Note: the PDK is modified. The flow below ran on ASAP7 with modified .lib files, in which the cells' delays, pin capacitances and power were randomly rescaled. The results are therefore not those of the original ASAP7. The other PDK files (.lef, .gds, wire RC) are unchanged.

File: config.mk
export PLATFORM = asap7
export DESIGN_NAME = pc_sequencer_flat
export DESIGN_NICKNAME = d
export VERILOG_FILES = /design/src/rtl/pc_sequencer_if.sv /design/src/rtl/pc_sequencer.sv /design/src/flat_wrapper.sv
export SDC_FILE = /design/constraint.sdc
export NUM_CORES = 1
export LEC_CHECK = 0
export ABC_AREA = 1
export ABC_CLOCK_PERIOD_IN_PS = 700
export BUFFER_PORTS_ARGS = -buffer_cell BUFx4_ASAP7_75t_R
export CAP_MARGIN = 20
export CORE_ASPECT_RATIO = 0.8
export CORE_UTILIZATION = 56
export CORNER = TC
export CTS_CLUSTER_SIZE = 24
export DETAILED_ROUTE_END_ITERATION = 8
export GPL_TIMING_DRIVEN = 0
export PLACE_DENSITY_LB_ADDON = 0.15
export SLEW_MARGIN = 10
export SYNTH_ARGS = -nofsm -noshare
export SYNTH_HDL_FRONTEND = slang
export SYNTH_SLANG_ARGS = --single-unit
export TC_NLDM_LIB_FILES = /design/modified/asap7sc7p5t_AO_RVT_TT_nldm_211120.lib /design/modified/asap7sc7p5t_INVBUF_RVT_TT_nldm_220122.lib /design/modified/asap7sc7p5t_OA_RVT_TT_nldm_211120.lib /design/modified/asap7sc7p5t_SIMPLE_RVT_TT_nldm_211120.lib /design/modified/asap7sc7p5t_SEQ_RVT_TT_nldm_220123.lib
File: constraint.sdc
# times in ps, capacitances in fF
create_clock -name Clock -period 700 [get_ports Clock]
set_input_delay 35 -clock Clock [delete_from_list [all_inputs] [get_ports Clock]]
set_output_delay 35 -clock Clock [all_outputs]
set_load 0.5 [all_outputs]
File: src/rtl/pc_sequencer_if.sv
// Request/response bundle between the decode/branch logic and the PC sequencer.
// The master drives StartPC and the redirect requests; the slave returns the PC state.
interface pc_sequencer_if #(
   parameter int ADDR_W = 32
);
   logic [ADDR_W-1:0] StartPC;
   logic              Stall;
   logic              BranchTaken;
   logic [ADDR_W-1:0] BranchOffset;
   logic              Jump;
   logic [ADDR_W-1:0] JumpAddr;
   logic              JumpReg;
   logic [ADDR_W-1:0] RegAddr;
   logic [ADDR_W-1:0] PC;
   logic [ADDR_W-1:0] PCPlusInc;
   logic              Misaligned;
   logic              DelayPending;

   modport master (
      output StartPC, Stall, BranchTaken, BranchOffset, Jump, JumpAddr, JumpReg, RegAddr,
      input  PC, PCPlusInc, Misaligned, DelayPending
   );

   modport slave (
      input  StartPC, Stall, BranchTaken, BranchOffset, Jump, JumpAddr, JumpReg, RegAddr,
      output PC, PCPlusInc, Misaligned, DelayPending
   );
endinterface

File: src/rtl/pc_sequencer.sv
// Program-counter sequencer: stall, PC-relative branch, jump, jump-register, misaligned trap.
// Define PC_DELAY_SLOT_EN to make legal redirects take effect one instruction late (branch delay slot).
module pc_sequencer #(
   parameter int          ADDR_W     = 32,
   parameter int          ALIGN_BITS = 2,
   parameter logic [31:0] EXC_VECTOR = 32'h0000_0180
) (
   input logic             Clock,
   input logic             Reset_L,
   pc_sequencer_if.slave   bus
);
   localparam logic [ADDR_W-1:0] INC       = ADDR_W'(1) << ALIGN_BITS;
   localparam logic [ADDR_W-1:0] ALIGNMASK = INC - ADDR_W'(1);
   localparam logic [ADDR_W-1:0] EXC       = ADDR_W'(EXC_VECTOR);

   typedef enum logic [0:0] {RUN, DELAY} state_t;

   state_t            state_q, state_d;
   logic [ADDR_W-1:0] pc_q, pc_d;
   logic [ADDR_W-1:0] held_q, held_d;
   logic              mis_q, mis_d;
   logic              live_q;
`ifdef PC_DELAY_SLOT_EN
   logic              pend_q, pend_d;
`endif

   logic [ADDR_W-1:0] curPc;
   logic [ADDR_W-1:0] seqPc;
   logic [ADDR_W-1:0] target;
   logic              redirect;
   logic              targetBad;

   // Until the first edge after reset release, the PC is StartPC itself, so it tracks StartPC asynchronously.
   assign curPc = live_q ? pc_q : bus.StartPC;
   assign seqPc = curPc + INC;

   assign bus.PC         = curPc;
   assign bus.PCPlusInc  = seqPc;
   assign bus.Misaligned = mis_q;
`ifdef PC_DELAY_SLOT_EN
   assign bus.DelayPending = pend_q;
`else
   assign bus.DelayPending = 1'b0;
`endif

   always_comb begin
      redirect = 1'b1;
      if (bus.JumpReg)          target = bus.RegAddr;
      else if (bus.Jump)        target = bus.JumpAddr;
      else if (bus.BranchTaken) target = seqPc + (bus.BranchOffset << ALIGN_BITS);
      else begin
         target   = seqPc;
         redirect = 1'b0;
      end
      targetBad = redirect && ((target & ALIGNMASK) != '0);
   end

   always_comb begin
      pc_d    = curPc;
      state_d = state_q;
      held_d  = held_q;
      mis_d   = 1'b0;
`ifdef PC_DELAY_SLOT_EN
      pend_d  = pend_q;
`endif
      if (!bus.Stall) begin
`ifdef PC_DELAY_SLOT_EN
         // The delay slot executes the sequential instruction; the held target lands on the next edge.
         if (state_q == DELAY) begin
            pc_d    = held_q;
            held_d  = '0;
            pend_d  = 1'b0;
            state_d = RUN;
         end else if (targetBad) begin
            pc_d  = EXC;
            mis_d = 1'b1;
         end else if (redirect) begin
            pc_d    = seqPc;
            held_d  = target;
            pend_d  = 1'b1;
            state_d = DELAY;
         end else begin
            pc_d = seqPc;
         end
`else
         if (targetBad) begin
            pc_d  = EXC;
            mis_d = 1'b1;
         end else begin
            pc_d = target;
         end
`endif
      end
   end

   always_ff @(negedge Clock or negedge Reset_L) begin
      if (!Reset_L) begin
         pc_q    <= '0;
         state_q <= RUN;
         held_q  <= '0;
         mis_q   <= 1'b0;
         live_q  <= 1'b0;
`ifdef PC_DELAY_SLOT_EN
         pend_q  <= 1'b0;
`endif
      end else begin
         pc_q    <= pc_d;
         state_q <= state_d;
         held_q  <= held_d;
         mis_q   <= mis_d;
         live_q  <= 1'b1;
`ifdef PC_DELAY_SLOT_EN
         pend_q  <= pend_d;
`endif
      end
   end
endmodule

File: src/flat_wrapper.sv
// flat-port wrapper written by rule: the top's interface ports become plain ports
module pc_sequencer_flat 
#(
   parameter int          ADDR_W     = 32,
   parameter int          ALIGN_BITS = 2,
   parameter logic [31:0] EXC_VECTOR = 32'h0000_0180
)
  (Clock, Reset_L, bus_StartPC, bus_Stall, bus_BranchTaken, bus_BranchOffset, bus_Jump, bus_JumpAddr, bus_JumpReg, bus_RegAddr, bus_PC, bus_PCPlusInc, bus_Misaligned, bus_DelayPending);
  pc_sequencer_if #(.ADDR_W(ADDR_W)) bus_i ();
  input logic Clock;
  input logic Reset_L;
  input wire logic [$bits(bus_i.StartPC)-1:0] bus_StartPC;
  input wire logic [$bits(bus_i.Stall)-1:0] bus_Stall;
  input wire logic [$bits(bus_i.BranchTaken)-1:0] bus_BranchTaken;
  input wire logic [$bits(bus_i.BranchOffset)-1:0] bus_BranchOffset;
  input wire logic [$bits(bus_i.Jump)-1:0] bus_Jump;
  input wire logic [$bits(bus_i.JumpAddr)-1:0] bus_JumpAddr;
  input wire logic [$bits(bus_i.JumpReg)-1:0] bus_JumpReg;
  input wire logic [$bits(bus_i.RegAddr)-1:0] bus_RegAddr;
  output wire logic [$bits(bus_i.PC)-1:0] bus_PC;
  output wire logic [$bits(bus_i.PCPlusInc)-1:0] bus_PCPlusInc;
  output wire logic [$bits(bus_i.Misaligned)-1:0] bus_Misaligned;
  output wire logic [$bits(bus_i.DelayPending)-1:0] bus_DelayPending;
  assign bus_i.StartPC = bus_StartPC;
  assign bus_i.Stall = bus_Stall;
  assign bus_i.BranchTaken = bus_BranchTaken;
  assign bus_i.BranchOffset = bus_BranchOffset;
  assign bus_i.Jump = bus_Jump;
  assign bus_i.JumpAddr = bus_JumpAddr;
  assign bus_i.JumpReg = bus_JumpReg;
  assign bus_i.RegAddr = bus_RegAddr;
  assign bus_PC = bus_i.PC;
  assign bus_PCPlusInc = bus_i.PCPlusInc;
  assign bus_Misaligned = bus_i.Misaligned;
  assign bus_DelayPending = bus_i.DelayPending;
  pc_sequencer #(.ADDR_W(ADDR_W), .ALIGN_BITS(ALIGN_BITS), .EXC_VECTOR(EXC_VECTOR)) u_core (.Clock(Clock), .Reset_L(Reset_L), .bus(bus_i));
endmodule
File: asap7_excerpts/config.mk
# From asap7/config.mk (excerpt)
# The design's config.mk overrides what is set with ?=.
export DONT_USE_CELLS          = *x1p*_ASAP7* *xp*_ASAP7*
export DONT_USE_CELLS          += SDF* ICG*
export IO_PLACER_H             ?= M4
export IO_PLACER_V             ?= M5
export PLACE_DENSITY ?= 0.60
export MIN_ROUTING_LAYER       ?= M2
export MIN_CLK_ROUTING_LAYER   ?= M4
export MAX_ROUTING_LAYER       ?= M7
File: asap7_excerpts/tech.lef
# From asap7/lef/asap7_tech_1x_201209.lef (excerpt)
LAYER M1
  TYPE ROUTING ;
  DIRECTION VERTICAL ;
  PITCH 0.036 ;
  WIDTH 0.018 ;
END M1
LAYER M2
  TYPE ROUTING ;
  DIRECTION HORIZONTAL ;
  WIDTH 0.018 ;
  PITCH 0.045 0.036 ;
END M2
LAYER M3
  TYPE ROUTING ;
  DIRECTION VERTICAL ;
  PITCH 0.036 ;
  WIDTH 0.018 ;
END M3
LAYER M4
  TYPE ROUTING ;
  DIRECTION HORIZONTAL ;
  PITCH 0.048 ;
  WIDTH 0.024 ;
END M4
LAYER M5
  TYPE ROUTING ;
  DIRECTION VERTICAL ;
  PITCH 0.048 ;
  WIDTH 0.024 ;
END M5
LAYER M6
  TYPE ROUTING ;
  DIRECTION HORIZONTAL ;
  PITCH 0.064 ;
  WIDTH 0.032 ;
END M6
LAYER M7
  TYPE ROUTING ;
  DIRECTION VERTICAL ;
  PITCH 0.064 ;
  WIDTH 0.032 ;
  TYPE ROUTING ;
  DIRECTION VERTICAL ;
END M7
# From asap7/lef/asap7sc7p5t_28_R_1x_220121a.lef (excerpt)
SITE asap7sc7p5t
  CLASS CORE ;
  SIZE 0.054 BY 0.270 ;
END asap7sc7p5t
File: asap7_excerpts/setRC.tcl
# From asap7/setRC.tcl (excerpt)
# kohm/um and fF/um, for estimates until the routed wires are extracted.
set_layer_rc -layer M2 -resistance 4.62311E-02 -capacitance 1.84542E-01
set_layer_rc -layer M3 -resistance 3.63251E-02 -capacitance 1.53955E-01
set_layer_rc -layer M4 -resistance 2.03083E-02 -capacitance 1.89434E-01
set_layer_rc -layer M5 -resistance 1.93005E-02 -capacitance 1.71593E-01
set_layer_rc -layer M6 -resistance 1.18619E-02 -capacitance 1.76146E-01
set_layer_rc -layer M7 -resistance 1.25311E-02 -capacitance 1.47030E-01
set_wire_rc -signal -resistance 3.23151E-02 -capacitance 1.73323E-01
set_wire_rc -clock -resistance 5.13971E-02 -capacitance 1.44549E-01
File: asap7_excerpts/modified/cells.lib
/* Modified .lib (not the original ASAP7 values) */
/* An excerpt, not the whole library; the values are the modified ones that the flow read. It holds,
   for a selection of cell families, the type with the most total area after synthesis of the first
   run. The tables are samples, cut to their first index points. Units and nominal conditions, the
   same in each file, are given once. Everything else is left out. */
/* /design/modified/asap7sc7p5t_AO_RVT_TT_nldm_211120.lib (modified) */
library (asap7sc7p5t_AO_RVT_TT_nldm_211120) {
  delay_model : table_lookup;
  capacitive_load_unit (1,ff);
  leakage_power_unit : "1pW";
  time_unit : "1ps";
  voltage_unit : "1V";
  nom_voltage : 0.7;
  lu_table_template (delay_template_7x7_x1) {
    variable_1 : input_net_transition;
    variable_2 : total_output_net_capacitance;
  }
  power_lut_template (power_template_7x7_x1) {
    variable_1 : input_transition_time;
    variable_2 : total_output_net_capacitance;
  }
  cell (AOI21x1_ASAP7_75t_R) {
    area : 0.11664;
    leakage_power () {
      value : 161.238;
    }
    pin (Y) {
      direction : output;
      function : "(!A1 * !B) + (!A2 * !B)";
      timing () {
        related_pin : "A1";
        timing_sense : negative_unate;
        timing_type : combinational;
        cell_rise (delay_template_7x7_x1) {
          index_1 ("5, 10, 20");
          index_2 ("0.36, 0.72, 1.44");
          values ( \
            "7.48383, 8.8834, 11.5727", \
            "8.62616, 10.0125, 12.7178", \
            "10.3306, 11.9994, 15.0058" \
          );
        }
      }
      internal_power () {
        related_pin : "B";
        when : "(!A1 * !A2)";
        rise_power (power_template_7x7_x1) {
          index_1 ("5, 10");
          index_2 ("0.36, 0.72, 1.44");
          values ( \
            "0.187706, 0.190627, 0.194191", \
            "0.183455, 0.187088, 0.190374" \
          );
        }
      }
    }
    pin (A1) {
      direction : input;
      capacitance : 1.04577;
    }
    pin (A2) {
      direction : input;
      capacitance : 0.905492;
    }
    pin (B) {
      direction : input;
      capacitance : 1.06631;
    }
  }
}
/* /design/modified/asap7sc7p5t_INVBUF_RVT_TT_nldm_220122.lib (modified) */
library (asap7sc7p5t_INVBUF_RVT_TT_nldm_211120) {
  lu_table_template (delay_template_7x7_x1) {
    variable_1 : input_net_transition;
    variable_2 : total_output_net_capacitance;
  }
  cell (BUFx2_ASAP7_75t_R) {
    area : 0.0729;
    leakage_power () {
      value : 110.505;
    }
    pin (Y) {
      direction : output;
      function : "A";
      timing () {
        related_pin : "A";
        timing_sense : positive_unate;
        timing_type : combinational;
        cell_rise (delay_template_7x7_x1) {
          index_1 ("5, 10, 20");
          index_2 ("1.44, 2.88");
          values ( \
            "14.911, 17.8304", \
            "16.4762, 19.3343", \
            "19.3207, 22.1981" \
          );
        }
      }
    }
    pin (A) {
      direction : input;
      capacitance : 0.705248;
    }
  }
  cell (INVx1_ASAP7_75t_R) {
    area : 0.04374;
    leakage_power () {
      value : 41.9502;
    }
    pin (Y) {
      direction : output;
      function : "!A";
      timing () {
        related_pin : "A";
        timing_sense : negative_unate;
        timing_type : combinational;
        cell_rise (delay_template_7x7_x1) {
          index_1 ("5, 10");
          index_2 ("0.72, 1.44");
          values ( \
            "6.21643, 8.85712", \
            "7.82942, 10.4543" \
          );
        }
      }
    }
    pin (A) {
      direction : input;
      capacitance : 0.60133;
    }
  }
}
/* /design/modified/asap7sc7p5t_OA_RVT_TT_nldm_211120.lib (modified) */
library (asap7sc7p5t_OA_RVT_TT_nldm_211120) {
  lu_table_template (delay_template_7x7_x1) {
    variable_1 : input_net_transition;
    variable_2 : total_output_net_capacitance;
  }
  cell (OAI21x1_ASAP7_75t_R) {
    area : 0.11664;
    leakage_power () {
      value : 154.094;
    }
    pin (Y) {
      direction : output;
      function : "(!A1 * !A2) + (!B)";
      timing () {
        related_pin : "A1";
        timing_sense : negative_unate;
        timing_type : combinational;
        cell_rise (delay_template_7x7_x1) {
          index_1 ("5, 10");
          index_2 ("0.72, 1.44");
          values ( \
            "10.0217, 12.786", \
            "11.4931, 14.2852" \
          );
        }
      }
    }
    pin (A1) {
      direction : input;
      capacitance : 1.3905;
    }
    pin (A2) {
      direction : input;
      capacitance : 1.19062;
    }
    pin (B) {
      direction : input;
      capacitance : 1.56336;
    }
  }
}
/* /design/modified/asap7sc7p5t_SIMPLE_RVT_TT_nldm_211120.lib (modified) */
library (asap7sc7p5t_SIMPLE_RVT_TT_nldm_211120) {
  lu_table_template (delay_template_7x7_x1) {
    variable_1 : input_net_transition;
    variable_2 : total_output_net_capacitance;
  }
  power_lut_template (power_template_7x7_x1) {
    variable_1 : input_transition_time;
    variable_2 : total_output_net_capacitance;
  }
  cell (AND2x2_ASAP7_75t_R) {
    area : 0.08748;
    leakage_power () {
      value : 112.34;
    }
    pin (Y) {
      direction : output;
      function : "(A * B)";
      timing () {
        related_pin : "A";
        timing_sense : positive_unate;
        timing_type : combinational;
        cell_rise (delay_template_7x7_x1) {
          index_1 ("5, 10");
          index_2 ("1.44, 2.88, 5.76");
          values ( \
            "27.0778, 32.0709, 40.746", \
            "28.7657, 33.7438, 42.4522" \
          );
        }
      }
    }
    pin (A) {
      direction : input;
      capacitance : 0.478493;
    }
    pin (B) {
      direction : input;
      capacitance : 0.521059;
    }
  }
  cell (FAx1_ASAP7_75t_R) {
    area : 0.20412;
    leakage_power () {
      value : 212.189;
    }
    pin (CON) {
      direction : output;
      function : "(!A * !B) + (!A * !CI) + (!B * !CI)";
      timing () {
        related_pin : "A";
        timing_sense : negative_unate;
        timing_type : combinational;
        cell_rise (delay_template_7x7_x1) {
          index_1 ("5, 10");
          index_2 ("0.72, 1.44, 2.88");
          values ( \
            "15.3491, 19.8518, 28.8077", \
            "16.6277, 21.1733, 30.1183" \
          );
        }
      }
    }
    pin (SN) {
      direction : output;
      function : "(A * B * !CI) + (A * !B * CI) + (!A * B * CI) + (!A * !B * !CI)";
    }
    pin (A) {
      direction : input;
      capacitance : 2.41159;
    }
    pin (B) {
      direction : input;
      capacitance : 2.63566;
    }
    pin (CI) {
      direction : input;
      capacitance : 1.97269;
    }
  }
  cell (NAND2x1_ASAP7_75t_R) {
    area : 0.08748;
    leakage_power () {
      value : 119.519;
    }
    pin (Y) {
      direction : output;
      function : "(!A) + (!B)";
      timing () {
        related_pin : "A";
        timing_sense : negative_unate;
        timing_type : combinational;
        cell_rise (delay_template_7x7_x1) {
          index_1 ("5, 10");
          index_2 ("0.72, 1.44");
          values ( \
            "8.50922, 10.9399", \
            "9.91585, 12.4263" \
          );
        }
      }
      internal_power () {
        related_pin : "B";
        rise_power (power_template_7x7_x1) {
          index_1 ("5, 10, 20");
          index_2 ("0.72, 1.44");
          values ( \
            "0.172567, 0.179431", \
            "0.165778, 0.171156", \
            "0.159062, 0.163154" \
          );
        }
      }
    }
    pin (A) {
      direction : input;
      capacitance : 1.21793;
    }
    pin (B) {
      direction : input;
      capacitance : 1.21811;
    }
  }
  cell (NOR2x1_ASAP7_75t_R) {
    area : 0.08748;
    leakage_power () {
      value : 55.8027;
    }
    pin (Y) {
      direction : output;
      function : "(!A * !B)";
      timing () {
        related_pin : "A";
        timing_sense : negative_unate;
        timing_type : combinational;
        cell_rise (delay_template_7x7_x1) {
          index_1 ("5, 10");
          index_2 ("0.72, 1.44");
          values ( \
            "12.2499, 15.953", \
            "14.2345, 17.9669" \
          );
        }
      }
    }
    pin (A) {
      direction : input;
      capacitance : 1.38188;
    }
    pin (B) {
      direction : input;
      capacitance : 1.40371;
    }
  }
  cell (OR2x2_ASAP7_75t_R) {
    area : 0.08748;
    leakage_power () {
      value : 130.662;
    }
    pin (Y) {
      direction : output;
      function : "(A) + (B)";
      timing () {
        related_pin : "A";
        timing_sense : positive_unate;
        timing_type : combinational;
        cell_rise (delay_template_7x7_x1) {
          index_1 ("5, 10, 20");
          index_2 ("1.44, 2.88, 5.76");
          values ( \
            "17.5687, 20.7722, 26.5029", \
            "19.2439, 22.4625, 28.1959", \
            "22.4414, 25.6185, 31.3495" \
          );
        }
      }
    }
    pin (A) {
      direction : input;
      capacitance : 0.562456;
    }
    pin (B) {
      direction : input;
      capacitance : 0.578048;
    }
  }
  cell (TIEHIx1_ASAP7_75t_R) {
    area : 0.04374;
    leakage_power () {
      value : 0.99959;
    }
    pin (H) {
      direction : output;
      function : "1";
    }
  }
  cell (XOR2x2_ASAP7_75t_R) {
    area : 0.16038;
    leakage_power () {
      value : 162.721;
    }
    pin (Y) {
      direction : output;
      function : "(A * !B) + (!A * B)";
      timing () {
        related_pin : "A";
        timing_sense : positive_unate;
        timing_type : combinational;
        when : "!B";
        cell_rise (delay_template_7x7_x1) {
          index_1 ("5, 10, 20");
          index_2 ("1.44, 2.88, 5.76");
          values ( \
            "29.7885, 34.8405, 43.4988", \
            "31.3485, 36.397, 45.0552", \
            "34.241, 39.266, 47.894" \
          );
        }
      }
    }
    pin (A) {
      direction : input;
      capacitance : 1.04975;
    }
    pin (B) {
      direction : input;
      capacitance : 1.10812;
    }
  }
}
/* /design/modified/asap7sc7p5t_SEQ_RVT_TT_nldm_220123.lib (modified) */
library (asap7sc7p5t_SEQ_RVT_TT_nldm_220123) {
  lu_table_template (delay_template_7x7) {
    variable_1 : input_net_transition;
    variable_2 : total_output_net_capacitance;
  }
  power_lut_template (passive_power_template_7x1) {
    variable_1 : input_transition_time;
  }
  cell (DFFASRHQNx1_ASAP7_75t_R) {
    area : 0.37908;
    leakage_power () {
      value : 305.868;
    }
    pin (QN) {
      direction : output;
      function : "IQN";
      timing () {
        related_pin : "CLK";
        timing_sense : non_unate;
        timing_type : rising_edge;
        cell_rise (delay_template_7x7) {
          index_1 ("5, 10");
          index_2 ("0.72, 1.44");
          values ( \
            "63.0818, 69.4613", \
            "65.2032, 71.5806" \
          );
        }
      }
    }
    pin (CLK) {
      direction : input;
      capacitance : 0.55085;
      internal_power () {
        when : "(!D * !RESETN * !SETN * !QN)";
        rise_power (passive_power_template_7x1) {
          index_1 ("5, 10, 20");
          values ( \
            "0.176229, 0.174311, 0.17109" \
          );
        }
      }
    }
    pin (D) {
      direction : input;
      capacitance : 0.668398;
    }
    pin (RESETN) {
      direction : input;
      capacitance : 0.88035;
    }
    pin (SETN) {
      direction : input;
      capacitance : 1.28455;
    }
    ff (IQN,IQNN) {
      clear : "!SETN";
      clocked_on : "CLK";
      next_state : "!D";
      preset : "!RESETN";
    }
  }
}
(results with the modified .lib)
Yosys cells after proc, flatten, opt, wreduce, memory -nomap -nowiden
Index checks and enable logic that the tools add are counted.
{ "word_totals": {"ram_bits": 0, "latchBits": 0, "word_cells": 18, "regBits": 34, "romBits": 0, "output_inout_bits": 66, "in_bits": 134, "mem_count": 0} }
{ "classes": {"div_mod_pow": 0, "eq_ne": 0, "n_mux": 11, "multipliers": 0, "n_bitwise": 0, "n_addsub": 2, "shift": 0, "reduce_logical": 2, "n_lt_le_gt_ge": 0} }
{ "ops": {"columns": ["operator", "count"], "rows": [
  ["$mux W32", 6],
  ["$add A32 B3 Y32 const B", 1],
  ["$add A32 B32 Y32", 1],
  ["$reduce_bool A32 Y1", 1],
  ["$mux W1", 5],
  ["$logic_and A1 B1 Y1", 1]
]} }

Depth between registers and ports, before layout
Gate-level depths: netlist of the first run.
{ "logic_depth": {"ltp_word": 10, "ltp_mapped": 27, "ltp_nobuf": 25} }

Cells and area after synthesis of the first run, for the excerpt's cell types
{ "synth_cell_usage": {"columns": ["lib_cell", "count", "area_um2"], "rows": [
  ["NAND2x1", 197, 17.234],
  ["DFFASRHQNx1", 34, 12.889],
  ["AOI21x1", 108, 12.597],
  ["OAI21x1", 61, 7.115],
  ["INVx1", 161, 7.042],
  ["AND2x2", 30, 2.624],
  ["BUFx2", 31, 2.260],
  ["NOR2x1", 21, 1.837],
  ["OR2x2", 17, 1.487],
  ["XOR2x2", 8, 1.283],
  ["FAx1", 2, 0.408],
  ["TIEHIx1", 1, 0.044],
  ["types not in the excerpt (32)", 280, 33.811],
  ["all cells", 951, 100.631]
]} }

(results with the modified .lib)
==> results of run 1 <==
==> worst register-to-register path, delay by kind of cell, from the launching register on <==
family / cells / stage delay, ps
buffers and inverters: 12 / 211
and+or+nand+nor: 9 / 191
AOI/OAI and AO/OA: 6 / 93
DFF: 1 / 77
==> per-layer routing <==
| metal | up-vias | GRT usage, % |
|---|---|---|
| M4 | 167 | 6.27 |
| M5 | 0 | 4.38 |
| M6 | 0 | 0 |
| M1 | 3811 | - |
| M3 | 1035 | 29.2 |
| M7 | - | 0 |
| M2 | 5333 | 39.0 |
==> synth_stat cells, types with 4 or more instances <==
library cell and number:
NAND2x1 197, INVx1 161, AOI21x1 108, OAI21x1 61, AO21x1 51, OA21x2 42
NAND3x1 39, DFFASRHQNx1 34, BUFx2 31, AND2x2 30, NAND2x2 25, NOR2x1 21
INVx2 18, AOI22x1 17, OR2x2 17, AO221x1 10, AO22x1 10, OR3x1 8
XOR2x2 8, AOI211x1 6, AO32x1 5, NOR2x2 5, XNOR2x2 5, BUFx6f 4
INVx3 4, OAI22x1 4
==> cell type report <==
class / count / share of cell area, %
multi-input combinational: 689 / 55.3
timing repair buffer: 321 / 22.6
sequential: 34 / 8.85
inverter: 184 / 6.20
buffer: 38 / 2.72
tap: 88 / 1.76
clock inverter: 36 / 1.12
tie: 36 / 1.08
clock buffer: 5 / 0.350
==> layout by cell type, fill, tap and decap left out, drive strengths merged, types with 17 or more instances in the layout <==
cell type  count
BUF          364
NAND2        222
INV          220
AOI21        108
OAI21         61
AO21          52
OA21          42
NAND3         40
TIEHI         35
DFFASRHQN     34
AND2          31
NOR2          26
AOI22         17
OR2           17
==> stage by stage <==
step           setup WS [ps]  total power, mW  instances  TNS (ps)
3_3_place_gp            -148            0.272       1268     -3995
2_1_floorplan          -78.3            0.217        985     -1491
5_1_grt                 -125            0.370       1431     -4391
4_1_cts                 -115            0.339       1389     -3444
6_report                -118            0.356       1431     -3863
3_5_place_dp            -154            0.274       1268     -4151
==> sequential cells by signal (all words and copies together), names as in the netlist <==
register               flops
u_core.pc_q               32
u_core.bus.Misaligned      1
u_core.live_q              1
==> kinds of logic after synthesis <==
| family | Yosys count | synth area share, % |
|---|---|---|
| fa+ha+maj | 5 | 0.797 |
| xor+xnor | 14 | 2.25 |
| compound gates | 320 | 36.5 |
| other cells | 2 | 0.0869 |
| buf+inv | 226 | 12.3 |
| simple gates | 350 | 35.3 |
| flops | 34 | 12.8 |
==> what timing repair did <==
item / CTS / global route
resized for setup: 97 / 55
setup buffers: 82 / 43
gates cloned: 2 / 0
setup endpoints to repair: 53 / 58
pin swaps: 87 / 83
==> worst paths after layout <==
kind	start	endpoint
setup / recovery	u_core.live_q	bus_PCPlusInc[31]
hold reg to reg	u_core.pc_q[30]	u_core.pc_q[30]
setup reg to reg	u_core.live_q	u_core.pc_q[26]
min in group asynchronous	Reset_L	u_core.pc_q[7]
hold / removal	u_core.pc_q[30]	u_core.pc_q[30]
max in group asynchronous	Reset_L	u_core.pc_q[28]
==> power breakdown <==
part | total [mW] | internal [mW] | leakage [nW] | switching [mW]
Clock | 0.0607 | 0.0195 | 1.32 | 0.0412
Sequential | 0.0365 | 0.0341 | 5.98 | 0.00240
Combinational | 0.259 | 0.100 | 118 | 0.159
==> reports/metrics.yaml, run 1 <==
outcome: "finished, violations left"
failed_checks: "setup timing"
async_flop_share_pct: 100
r2r_slack_ps: 98
ys_seq_elements: 34
cts_made_buffers: 5
dr.pass1.iters: 4
grt_pass1_vias: 9328
power_density_mw_per_mm2: 2450
dieArea_um2: 238
arrival_ps: 783
finalNetCount: 1479
path_class: "flip-flop to output pin"
initial_core_util_pct: 56.6
regArea_um2: 12.9
vias_per_cell: 7.23
crit_chain: "BUFx6f > INVx8 > BUFx12f > NAND2x2 > NAND2x2 > AND2x4 > NAND2x2 > OR2x2 > OR3x2 > INVx2 > NAND2x2 > XOR2x2 > INVx2 > BUFx4f"
maxSlewHeadroom_pct: 64.5
p_leak_nw: 126
hold_path_depth: 4
max_stage_delay_ps: 77
crit_top_cell: "NAND2x2"
totalWireLength_mm: 3.35
tritoncts: "done"
grt_setup_unrepaired: "yes"
hold_violations: 0
synth_area_um2: 101
design_area_um2: 146
cts_max_level: 2
place_congestion: 0.616
avgSynthCellArea_um2: 0.106
setup_violations: 56
clock_latency_ps: 65
synth.area.top_cells: "NAND2x1 (17%), DFFASRHQNx1 (13%), AOI21x1 (13%), OAI21x1 (7.1%), INVx1 (7.0%)"
antenna_left: 0
yosysWarnings: 1
area_growth_pct: 44.8
critPathLaunchType: "flip-flop"
crit_fanout: 7
grt_max_degree: 35
gr-total-overflow: 0
dr_wl_m4_um: 695
final_util_pct: 82.0
reg2reg_depth: 27
hold_path.class: "flip-flop to flip-flop"
clock_skew_ps: 5.44
num_antenna_cells: 0
path_buf_inv: 6
dr.first_iter.drc_count: 228
highest_layer: "M5"
dpl.hpwl_mm: 2.52
yosysTopAreaCellShare_pct: 17.1
irDropWorstVdd_mv: 1.08
tightest_slew_ps: 114
synth_seq_area_share_pct: 12.8
worst_ep_required_time_ps: 665
portBuffers: 195
grt_util_all_layers_pct: 16.1
path_clk_slew_ps: 11
netlist_instances: 951
grt_pass1_wl_mm: 4.78
path_depth: 14
routedWlPerCell_um: 2.34
critPathTopFamily: "simple AND/OR/NAND/NOR gates"
critPathSlowestCell: "DFFASRHQNx1"
hold_buffers: 0
layout_setup_ws_ps: -118
vias: 10300
cts_root_buf: "BUFx4"
die_x_um: 17.0
netlist.top_cell.by_area: "NAND2x1"
die_height_um: 14.0
ios: 200
multiInputGateArea_um2: 80.6
fillCellCount: 807
fp-row-count: 44
post_dp_cell_area_um2: 125
synth_cell_types: 44
clock_path_buffers: 2
route.detailed.drc: 0
drv_cap: 0
ys.flop_type: "DFFASRHQNx1"
drv_slew: 0
cp-end-kind: "output pin"
layout-drive-gt1-share_pct: 47.4
whs_ps: 97.2
cts.sinks: 34
wl_m3_mm: 1.48
core_um2: 178
wl_m2_mm: 1.03
(Power assumes the default switching activity.)
==> run 2, diff against run 1 <==
--- a/config.mk
+++ b/config.mk
@@ -7,7 +7,7 @@
 export LEC_CHECK = 0
 export ABC_AREA = 1
 export ABC_CLOCK_PERIOD_IN_PS = 700
-export BUFFER_PORTS_ARGS = -buffer_cell BUFx4_ASAP7_75t_R
+export BUFFER_PORTS_ARGS = -buffer_cell BUFx2_ASAP7_75t_R
 export CAP_MARGIN = 20
 export CORE_ASPECT_RATIO = 0.8
 export CORE_UTILIZATION = 56
(results with the modified .lib)
==> run 2 against run 1 <==
- the flow still finishes with violations (setup timing)
- clock power is 1% lower
- power fell by 3.7%
- clock skew rose by 0.80 ps
- wire length shrank 1.5%
- count of clock-buffer cells in the layout unchanged
- hold slack better by 0.78 ps
- non-clock buffer count grew 9
- flip-flop and latch count unchanged
- setup slack improved by 5.2 ps
- die area unchanged
- register-to-register slack improved by 26 ps
- combinational power is 5% lower
- critical endpoint unchanged
==> reports/metrics.yaml, run 2 (synthesized netlist as in run 1, its figures left out) <==
drv_slew: 0
grt_max_degree: 35
failed_checks: "setup timing"
die_height_um: 14.0
cts_max_level: 2
design_area_um2: 139
multiInputGateArea_um2: 79.5
vias: 10400
largest_register: "u_core.pc_q"
antenna_left: 0
clock_path_buffers: 2
arrival_ps: 778
area_growth_pct: 37.7
clock_skew_ps: 6.23
post_dp_cell_area_um2: 120
clock_latency_ps: 67
maxSlewHeadroom_pct: 48.7
drv_cap: 0
cp-end-kind: "output pin"
path_class: "flip-flop to output pin"
dieArea_um2: 238
largest_register_ffs: 32
fillCellCount: 928
portBuffers: 195
layout_commonest_cell: "BUFx2"
crit_chain: "BUFx6f > BUFx6f > OR2x6 > AOI22x1 > NAND2x1 > OR2x2 > OR3x2 > INVx2 > NAND2x2 > XOR2x2 > INVx2 > BUFx3"
tightest_slew_ps: 164
grt_setup_unrepaired: "yes"
critPathLaunchType: "flip-flop"
wl_m3_mm: 1.46
dr_wl_m4_um: 641
dr.first_iter.drc_count: 142
grt_pass1_wl_mm: 4.70
ios: 200
core_um2: 178
grt_util_all_layers_pct: 15.9
place_congestion: 0.606
r2r_slack_ps: 124
max_stage_delay_ps: 75
routedWlPerCell_um: 2.29
path_clk_slew_ps: 11
regArea_um2: 12.9
hold_violations: 0
hold_buffers: 0
crit_fanout: 10
irDropWorstVdd_mv: 0.991
p_leak_nw: 114
layout-drive-gt1-share_pct: 46.0
power_density_mw_per_mm2: 2480
final_util_pct: 78.0
final_cell_mix: "BUFx2 (220), INVx1 (176), NAND2x1 (152)"
die_x_um: 17.0
grt_pass1_vias: 9410
route.detailed.drc: 0
worst_ep_required_time_ps: 665
num_antenna_cells: 0
fp-row-count: 44
outcome: "finished, violations left"
dr.pass1.iters: 4
cts_root_buf: "BUFx4"
cts.sinks: 34
layout_setup_ws_ps: -113
cts_made_buffers: 5
setup_violations: 53
wl_m2_mm: 1.05
initial_core_util_pct: 56.6
dpl.hpwl_mm: 2.49
finalNetCount: 1488
totalWireLength_mm: 3.29
hold_path.class: "flip-flop to flip-flop"
critPathSlowestCell: "DFFASRHQNx1"
tritoncts: "done"
vias_per_cell: 7.19
highest_layer: "M6"
gr-total-overflow: 0
## run 2: cell types whose count changed in the layout (fill, tap and decap cells not counted), sizes merged
cell	delta
INV	+1
BUF	+9
## run 2: through the flow
stage | setup slack (ps) | instances | setup TNS, ps | hold WS, ps | power [mW]
after detailed placement | -147 | 1268 | -3859 | 89.5 | 0.263
after global routing | -121 | 1441 | -4070 | 101 | 0.357
final | -113 | 1441 | -3562 | 98.0 | 0.343
after global placement | -144 | 1268 | -3786 | 88.7 | 0.261
after floorplan | -78.3 | 985 | -1491 | 84.7 | 0.217
after CTS | -102 | 1400 | -3099 | 96.0 | 0.327
## run 2: repair_timing
| item | in CTS | in global routing |
|---|---|---|
| cloned | 2 | 0 |
| setup buffers | 90 | 44 |
| endpoints found under the setup margin | 52 | 55 |
| pin swaps | 78 | 82 |
| resized for setup | 70 | 39 |
## run 2: routing by layer
| metal | up-vias | GRT usage, % |
|---|---|---|
| M7 | - | 0 |
| M5 | 2 | 4.32 |
| M3 | 962 | 29.1 |
| M6 | 0 | 0 |
| M2 | 5410 | 38.4 |
| M4 | 158 | 6.04 |
| M1 | 3831 | - |
## run 2: critical path: cells and delay by family, from the launching register on
| kind | cells | cell delay, ps |
|---|---|---|
| XOR/XNOR | 1 | 49 |
| AO/OA/AOI/OAI | 1 | 21 |
| flip-flops | 1 | 75 |
| buffers and inverters | 5 | 88 |
| AND/OR/NAND/NOR | 5 | 122 |
## run 2: power by group
part           leakage (nW)  internal (mW)  switching [mW]  total, mW
Combinational           107         0.0895           0.157      0.247
Clock                  1.32         0.0196          0.0405     0.0601
Sequential             5.98         0.0341         0.00231     0.0364
Total                   114          0.143           0.200      0.343
## run 2: worst paths after layout
path,to,depth (start not counted),startpoint
setup / recovery,bus_PCPlusInc[31],12,u_core.live_q
hold / removal,u_core.pc_q[30],4,u_core.pc_q[30]
setup reg to reg,u_core.pc_q[26],27,u_core.live_q
hold reg to reg,u_core.pc_q[30],4,u_core.pc_q[30]
max in group asynchronous,u_core.pc_q[27],1,Reset_L
min in group asynchronous,u_core.pc_q[6],1,Reset_L
## run 2: layout make-up
| cell class | instances | share of cell area (%) |
|---|---|---|
| Buffer | 40 | 2.88 |
| Clock buffer | 5 | 0.368 |
| Clock inverter | 37 | 1.20 |
| Inverter | 184 | 6.45 |
| Multi-Input combinational cell | 689 | 57.3 |
| Sequential cell | 34 | 9.30 |
| Tap cell | 88 | 1.85 |
| Tie cell | 36 | 1.14 |
| Timing Repair Buffer | 328 | 19.5 |
==> run 3, diff against run 2 <==
--- a/config.mk
+++ b/config.mk
@@ -6,7 +6,7 @@
 export NUM_CORES = 1
 export LEC_CHECK = 0
 export ABC_AREA = 1
-export ABC_CLOCK_PERIOD_IN_PS = 700
+export ABC_CLOCK_PERIOD_IN_PS = 770
 export BUFFER_PORTS_ARGS = -buffer_cell BUFx2_ASAP7_75t_R
 export CAP_MARGIN = 20
 export CORE_ASPECT_RATIO = 0.8
@@ -16,6 +16,7 @@
 export DETAILED_ROUTE_END_ITERATION = 8
 export GPL_TIMING_DRIVEN = 0
 export PLACE_DENSITY_LB_ADDON = 0.15
+export SKIP_LAST_GASP = 1
 export SLEW_MARGIN = 10
 export SYNTH_ARGS = -nofsm -noshare
 export SYNTH_HDL_FRONTEND = slang
==> constraint.sdc (replaced) <==
# times in ps, capacitances in fF
create_clock -name Clock -period 770 [get_ports Clock]
set_input_delay 38.5 -clock Clock [delete_from_list [all_inputs] [get_ports Clock]]
set_output_delay 38.5 -clock Clock [all_outputs]
set_load 0.5 [all_outputs]
(results with the modified .lib)
==> run 3 against run 2 <==
- the flow still finishes with violations (setup timing)
- die area stayed put
- wire length is 0.43% lower
- register-to-register slack better by 66 ps
- clock skew is 0.93 ps lower
- utilization is 1.1 points higher
- design area is 1.4% higher
- flip-flop and latch count stayed put
- sequential power is 9.1% lower
- clock power is 9.3% lower
- sequential share of layout area is 0.12 points lower
- count of clock-buffer cells in the layout stayed put
==> reports/metrics.yaml, run 3 (synthesized netlist as in run 1, its figures left out) <==
clock_path_buffers: 2
fp-row-count: 44
max_stage_delay_ps: 76
layout_commonest_cell: "BUFx2"
grt_util_all_layers_pct: 15.9
cts_max_level: 2
die_height_um: 14.0
hold_violations: 0
final.setup.tns_ps: -2073
largest_register_ffs: 32
failed_checks: "setup timing"
cts_root_buf: "BUFx4"
irDropWorstVdd_mv: 0.951
gr-total-overflow: 0
core_um2: 178
dpl.hpwl_mm: 2.51
num_antenna_cells: 0
power_density_mw_per_mm2: 2240
dp.cells: 1268
layout_setup_ws_ps: -80.3
p_int_uw: 131
clock_skew_ps: 5.31
dr.first_iter.drc_count: 204
drv_slew: 0
final_util_pct: 79.0
post_dp_cell_area_um2: 119
cp-end-kind: "output pin"
whs_ps: 96.9
setup_violations: 48
cts.sinks: 34
die_x_um: 17.0
finalNetCount: 1498
p_switching_uw: 183
maxSlewHeadroom_pct: 49.8
dr.pass1.iters: 5
grt_pass1_vias: 9315
initial_core_util_pct: 56.6
antenna_left: 0
dieArea_um2: 238
worst_ep_required_time_ps: 732
clkPwrFrac_pct: 17.4
route.detailed.drc: 0
crit_top_cell: "INVx2"
place_congestion: 0.623
switching_share_pct: 58.2
outcome: "finished, violations left"
grt_setup_unrepaired: "yes"
path_clk_slew_ps: 11
grt_max_degree: 35
seqPwrFrac_pct: 10.5
crit_chain: "BUFx6f > INVx8 > BUFx12f > NAND2x2 > AOI22x1 > NAND2x1 > INVx2 > NAND3x2 > BUFx6f > OR3x2 > INVx2 > NAND2x2 > XOR2x2 > INVx2 > BUFx3"
largest_register: "u_core.pc_q"
layout-drive-gt1-share_pct: 47.0
cts_made_buffers: 5
critPathLaunchType: "flip-flop"
p_leak_nw: 118
ios: 200
clock_latency_ps: 66
hold_path.class: "flip-flop to flip-flop"
arrival_ps: 812
final_cell_mix: "BUFx2 (211), INVx1 (173), NAND2x1 (147)"
crit_fanout: 6
critPathSlowestCell: "DFFASRHQNx1"
routedWlPerCell_um: 2.26
design_area_um2: 140
pwr-share-comb_pct: 72.1
area_growth_pct: 39.6
path_class: "flip-flop to output pin"
drv_cap: 0
tightest_slew_ps: 161
stdcell_count: 1451
totalWireLength_mm: 3.28
tritoncts: "done"
portBuffers: 195
grt_pass1_wl_mm: 4.70
vias_per_cell: 7.15
vias: 10400
==> run 3: power groups by stage <==
| stage | Clock (mW) | Sequential (mW) | Combinational (mW) |
|---|---|---|---|
| 6_report | 0.0545 | 0.0331 | 0.226 |
| 5_1_grt | 0.0577 | 0.0334 | 0.235 |
| 4_1_cts | 0.0527 | 0.0331 | 0.212 |
| 3_5_place_dp | 0.0123 | 0.0335 | 0.193 |
| 3_3_place_gp | 0.0123 | 0.0334 | 0.192 |
| 2_1_floorplan | 0.0123 | 0.0333 | 0.151 |
==> run 3: final cells by class <==
class | instances | area [um^2]
Inverter | 184 | 9.01
Sequential cell | 34 | 12.9
Fill cell | 873 | 37.2
Timing Repair Buffer | 339 | 28.6
Buffer | 39 | 3.73
Clock buffer | 5 | 0.510
Tie cell | 36 | 1.57
Multi-Input combinational cell | 689 | 79.9
Clock inverter | 37 | 1.66
Tap cell | 88 | 2.57
==> run 3: timing repair <==
action | in CTS | in global routing
setup buffers | 94 | 57
hold buffers | 0 | 0
setup endpoints to repair | 47 | 48
resized for setup | 83 | 54
pin swaps | 85 | 108
cloned | 1 | 0
==> run 3: metrics by stage <==
stage / power [mW] / worst slack [ps]
2_1_floorplan: 0.197 / -46.8
3_3_place_gp: 0.237 / -112
3_5_place_dp: 0.239 / -117
4_1_cts: 0.297 / -71.4
5_1_grt: 0.326 / -89.0
6_report: 0.314 / -80.3
==> run 3: final timing paths <==
kind,startpoint,end,slack [ps],depth (start not counted)
min in group asynchronous,Reset_L,u_core.pc_q[6],371,1
max,u_core.live_q,bus_PCPlusInc[31],-80,15
min reg2reg,u_core.pc_q[30],u_core.pc_q[30],97,4
min,u_core.pc_q[30],u_core.pc_q[30],97,4
max reg2reg,u_core.live_q,u_core.pc_q[15],190,25
max in group asynchronous,Reset_L,u_core.pc_q[29],355,1
==> run 3: per-layer routing <==
metal | share of wire, % | track usage [%] | wire [um] | up-vias
M2 | 31 | 39.0 | 1020 | 5336
M6 | 0 | 0 | 0 | 0
M1 | - | - | - | 3851
M3 | 44 | 28.9 | 1440 | 1044
M7 | 0 | 0 | 0 | -
M4 | 21 | 6.22 | 691 | 148
M5 | 3.8 | 3.95 | 126 | 2
==> run 3: worst max-delay path: cells and delay by family, from the launching register on <==
family	cells	cell delay [ps]
flops	1	76
buf+inv	8	129
simple gates	5	81
xor+xnor	1	49
compound gates	1	19
